### config.mk
export PLATFORM = asap7
export DESIGN_NAME = dse_perfcnt_harden
export DESIGN_NICKNAME = d
export VERILOG_FILES = /design/src/rtl/dse_perfcnt_harden.sv
export SDC_FILE = /design/constraint.sdc
export NUM_CORES = 2
export LEC_CHECK = 0
export ABC_CLOCK_PERIOD_IN_PS = 340
export BUFFER_PORTS_ARGS = -buffer_cell BUFx2_ASAP7_75t_R
export CAP_MARGIN = 15
export CORE_MARGIN = 3
export CORE_UTILIZATION = 60
export CORNER = BC
export DETAILED_ROUTE_END_ITERATION = 8
export GPL_TIMING_DRIVEN = 0
export HOLD_SLACK_MARGIN = 3.0
export PLACE_DENSITY_LB_ADDON = 0.15
export SLEW_MARGIN = 20
export SYNTH_ARGS = -nofsm -noshare
export SYNTH_HDL_FRONTEND = slang
export SYNTH_SLANG_ARGS = --single-unit
export TNS_END_PERCENT = 10
### constraint.sdc
# times in ps, capacitances in fF
create_clock -name clock -period 340 [get_ports clock]
set_input_delay 17 -clock clock [delete_from_list [all_inputs] [get_ports clock]]
set_output_delay 17 -clock clock [all_outputs]
set_load 10 [all_outputs]
### src/rtl/dse_perfcnt_harden.sv
// DSE performance-counter producer: saturating cumulative event counters with a
// windowed snapshot offered over valid/ready; dse_reset_valid flushes a run.
module dse_perfcnt_harden #(
  parameter int NUM_EVENTS  = 8,
  parameter int EVENT_WIDTH = 6,
  parameter int CNT_WIDTH   = 64,
  parameter int WINDOW      = 1024
) (
  input  logic                            clock,
  input  logic                            reset,
  input  logic [NUM_EVENTS*EVENT_WIDTH-1:0] event_inc,
  input  logic                            dse_reset_valid,
  output logic                            snap_valid,
  input  logic                            snap_ready,
  output logic [NUM_EVENTS*CNT_WIDTH-1:0] snap_data,
  output logic [15:0]                     snap_seq,
  output logic [63:0]                     snap_cycles,
  output logic [15:0]                     snap_dropped
);

  localparam int WIN_W = (WINDOW > 2) ? $clog2(WINDOW) : 1;
  localparam logic [WIN_W-1:0] WIN_LAST = WIN_W'(WINDOW - 1);

  function automatic logic [CNT_WIDTH-1:0] sat_add(input logic [CNT_WIDTH-1:0] a,
                                                   input logic [EVENT_WIDTH-1:0] b);
    logic [CNT_WIDTH:0] s;
    s = {1'b0, a} + (CNT_WIDTH+1)'(b);
    return s[CNT_WIDTH] ? '1 : s[CNT_WIDTH-1:0];
  endfunction

  function automatic logic [15:0] sat_inc16(input logic [15:0] a);
    return (a == 16'hFFFF) ? a : a + 16'd1;
  endfunction

  logic [NUM_EVENTS*CNT_WIDTH-1:0] cnt_q, cnt_d, cnt_nx;
  logic [WIN_W-1:0]                win_q, win_d;
  logic [63:0]                     cyc_q, cyc_d;
  logic [15:0]                     seq_q, seq_d;
  logic                            snap_valid_q, snap_valid_d;
  logic [NUM_EVENTS*CNT_WIDTH-1:0] snap_data_q, snap_data_d;
  logic [15:0]                     snap_seq_q, snap_seq_d;
  logic [63:0]                     snap_cycles_q, snap_cycles_d;
  logic [15:0]                     snap_dropped_q, snap_dropped_d;
  logic                            close, slot_free, accept;

  always_comb begin
    cnt_nx = '0;
    for (int i = 0; i < NUM_EVENTS; i++) begin
      cnt_nx[i*CNT_WIDTH +: CNT_WIDTH] = sat_add(cnt_q[i*CNT_WIDTH +: CNT_WIDTH],
                                                 event_inc[i*EVENT_WIDTH +: EVENT_WIDTH]);
    end
  end

  always_comb begin
    close          = (win_q == WIN_LAST);
    accept         = snap_valid_q && snap_ready;
    slot_free      = !snap_valid_q || snap_ready;
    cnt_d          = cnt_q;
    win_d          = win_q;
    cyc_d          = cyc_q;
    seq_d          = seq_q;
    snap_valid_d   = snap_valid_q;
    snap_data_d    = snap_data_q;
    snap_seq_d     = snap_seq_q;
    snap_cycles_d  = snap_cycles_q;
    snap_dropped_d = snap_dropped_q;
    // Flush wins over a coincident close; the pending snapshot is discarded.
    if (dse_reset_valid) begin
      cnt_d          = '0;
      win_d          = '0;
      cyc_d          = '0;
      seq_d          = '0;
      snap_dropped_d = '0;
      snap_valid_d   = 1'b0;
    end else begin
      cnt_d = cnt_nx;
      cyc_d = cyc_q + 64'd1;
      win_d = close ? '0 : win_q + 1'b1;
      if (close) begin
        seq_d = seq_q + 16'd1;
        if (slot_free) begin
          snap_data_d   = cnt_nx;
          snap_cycles_d = cyc_q + 64'd1;
          snap_seq_d    = seq_q;
          snap_valid_d  = 1'b1;
        end else begin
          snap_dropped_d = sat_inc16(snap_dropped_q);
        end
      end else if (accept) begin
        snap_valid_d = 1'b0;
      end
    end
  end

  always_ff @(posedge clock) begin
    if (reset) begin
      cnt_q          <= '0;
      win_q          <= '0;
      cyc_q          <= '0;
      seq_q          <= '0;
      snap_valid_q   <= 1'b0;
      snap_data_q    <= '0;
      snap_seq_q     <= '0;
      snap_cycles_q  <= '0;
      snap_dropped_q <= '0;
    end else begin
      cnt_q          <= cnt_d;
      win_q          <= win_d;
      cyc_q          <= cyc_d;
      seq_q          <= seq_d;
      snap_valid_q   <= snap_valid_d;
      snap_data_q    <= snap_data_d;
      snap_seq_q     <= snap_seq_d;
      snap_cycles_q  <= snap_cycles_d;
      snap_dropped_q <= snap_dropped_d;
    end
  end

  assign snap_valid   = snap_valid_q;
  assign snap_data    = snap_data_q;
  assign snap_seq     = snap_seq_q;
  assign snap_cycles  = snap_cycles_q;
  assign snap_dropped = snap_dropped_q;

endmodule

==> metrics.txt <==
clock root cell=BUFx8; vias per inst=around 8.5; Die H=43.8 µm; layout cell share with drive strength beyond 1=0.465; max-slew violation count=0; M2 usage=0.310; TritonCTS clock tree=built; post-DP HPWL=19000 µm; ys flop type=DFFHQNx1; Routed Antenna Nets=0; critical path cell sequence=OR5x1 > OR4x1 > OR4x1 > OR2x2 > NOR3x1 > BUFx3 > BUFx2 > OA21x2; Most Frequent Cell on Critical Path=OR4x1; remaining global-route overflow=0; CTS sink count=1211; H-tree levels=2; total die area=0.00192 mm²; starting density of the core=0.606; final hold vios=0; Synth Instances=~6300; CP Buf/Inv Count=2; NumNets Final=7263; Tcrit/Tclk final=0.974; drt first pass iters=4; post-synthesis area per instance=between 0.1 and 0.15 µm²; worst vdd ir=8.46 mV; Final Cell Area=960 µm²; Num CTS Buffers=60; crit path kind=reg -> reg; CP max FO=10; CP Capture Type=flop; Via Count=between 60000 and 70000; post-synthesis sequential area ratio=0.411; Layout Area Growth over Synthesis=11.8%; Final Power=just over 10 mW; Clk pwr share=0.415; Arrival @ worst endpoint=410 ps; fill cell count=approximately 7500; DRC=0; Comb power frac=0.052; switching part of the total=0.228; largest net degree at the start of global routing=28; M3 Usage GRT=0.295; later-pin clock latency in the skew report=92 ps; post-route minimum period=approximately 330 ps; Max Freq=~3000 MHz; Internal=around 7.8 mW; #FFs+latches synth=about 1200; total track usage=0.145; Final Wtd Congestion=0.655; Net Count, Synth=~6400; DRT iter0 DRCs=about 1500; library cells used by synthesis=46; core footprint=0.00142 mm²; first-pass GRT wire length=~35000 µm; Clock transition at path regs=about 17 ps; maxcap violations=0; Syn Std Cell Area=859 µm²; Pwr per Cell Area=around 11000 mW/mm²; DP Area=just over 900 µm²; DR WL/cell=between 3 and 4 µm; Pleak=between 600 and 700 nW; measured slew at the worst slew-check pin=about 93 ps; PortBufs=approximately 660; post-synthesis async set-or-reset flop share=0; vias in the first global route=approximately 56000; outcome=complete, no violations; RSZ-0062 raised after global routing=yes; Die W=43.8 µm; FP Rows=between 100 and 150; Post-CTS Setup Repair Bufs=0; CP max-delay cell=DFFHQNx1; Most Used Layer, Global Route=M2; Startpoint Class=flop; Sw Pwr=2.31 mW; diodes inserted=0; Worst Path Required=between 400 and 500 ps; Setup TNS=0 ps; Fin Hold WS=5.50 ps; synth warn=1; M4 GRT Util=0.0671; io pins=around 660; wirelength, routed=24500 µm; Worst Clk Skew=between 10 and 15 ps; Slew headroom=0.711; Final setup viols=0; cell family with most CP delay=simple AND/OR/NAND/NOR gates; CTS max path bufs=3; Flop pwr share=0.532; Worst Hold Class=in -> reg; Worst path max stage delay=about 50 ps
-- power groups by stage --
stage	clock (mW)	sequential, mW	combinational, mW
CTS	4.21	5.41	0.523
finish	4.21	5.39	0.530
global route	4.35	5.39	0.546
detailed placement	0	5.59	0.449
floorplan	0	5.59	0.362
global placement	0	5.59	0.446
-- cell usage after synthesis, types with 49 or more instances --
master,number,area share
OR3x1,330,0.034
XNOR2x2,259,0.048
OR5x1,171,0.023
AO21x1,58,0.0059
NOR2x1,186,0.019
AOI21x1,137,0.019
OA21x2,1005,0.12
OR2x2,150,0.015
DFFHQNx1,1211,0.41
AND2x2,136,0.014
BUFx2,367,0.031
AOI221x1,87,0.021
AND4x1,49,0.0058
OR4x1,405,0.048
NAND2x1,129,0.013
OA211x2,140,0.019
XOR2x2,282,0.053
INVx1,789,0.040
AND3x1,109,0.011
-- final timing paths --
| check | to | from | slack (ps) | depth (start not counted) |
|---|---|---|---|---|
| worst min-delay path | cyc_q[56] | dse_reset_valid | 5 | 6 |
| worst max-delay path | cnt_q[334] | cnt_q[350] | 9 | 8 |
| worst min register to register | snap_cycles[56] | snap_cycles[56] | 35 | 1 |
| worst max register to register | cnt_q[334] | cnt_q[350] | 9 | 8 |
-- cells by family (layout without fill, tap and decap cells) --
| kind of cell | after synthesis | after routing | synth area share |
|---|---|---|---|
| simple gates | 1728 | 1728 | 0.194 |
| compound gates | 1620 | 1620 | 0.217 |
| flops | 1211 | 1211 | 0.411 |
| buf+inv | 1173 | 2129 | 0.0736 |
| xor+xnor | 541 | 541 | 0.101 |
| fa+ha+maj | 21 | 21 | 0.00389 |
-- stage by stage --
stage / setup WS [ps] / std cells / utilization
after floorplan: 38.8 / 6294 / -
after global placement: 2.76 / 7301 / 0.647
final: 8.93 / 7598 / 0.677
after detailed placement: 1.50 / 7301 / 0.647
after CTS: 2.34 / 7598 / 0.677
after global routing: -0.558 / 7598 / 0.677
-- placed cells by master, fill, tap and decap left out, drive strengths merged, types with 13 or more instances in the layout --
cell type,n
AND5,13
INV,807
NAND2,130
OR5,171
XOR2,282
AO22,27
AND2,136
OR3,331
AOI221,87
OA211,140
AO221,26
MAJ,13
OAI22,15
NOR3,37
XNOR2,259
DFFHQN,1211
AND4,49
OA21,1005
AND3,109
OR2,151
AOI211,22
AOI21,137
AO32,17
BUF,1318
OAI21,42
AO21,58
NOR2,189
OR4,405
-- per-layer routing --
layer / part of all wire / wire length (µm)
M7: 0.000041 / 1
M3: 0.47 / 11600
M4: 0.15 / 3680
M6: 0.0021 / 52
M2: 0.33 / 8120
M5: 0.045 / 1100
-- repair_timing --
item / 4_1_cts / 5_1_grt
hold buffers: 188 / 0
resized for setup: 2 / 9
endpoints found under the hold margin: 332 / 0
endpoints found under the setup margin: 3 / 56
-- tightest hold or removal path, cell delays in order --
cell   delay, ps
BUFx2         12
BUFx2         15
OR2x2         13
BUFx2         26
OR3x1         15
INVx1          5
-- state kept, by name (all words and copies together), names as in the netlist --
register,flops
cnt_q,512
snap_data,512
cyc_q,64
snap_cycles,64
seq_q,16
snap_dropped,16
snap_seq,16
win_q,10
snap_valid,1
-- area by class of cell --
class / instances / area (µm²) / area share
flip-flops and latches: 1211 / 353 / 0.368
clock buffers: 87 / 25.6 / 0.0266
inverters: 789 / 34.5 / 0.0359
clock inverters: 22 / 3.16 / 0.00329
well taps: 348 / 10.1 / 0.0106
multi-input cells: 3910 / 443 / 0.461
repair buffers: 847 / 61.7 / 0.0643
plain buffers: 384 / 28.9 / 0.0300
Power figures use the tool's default switching activity.
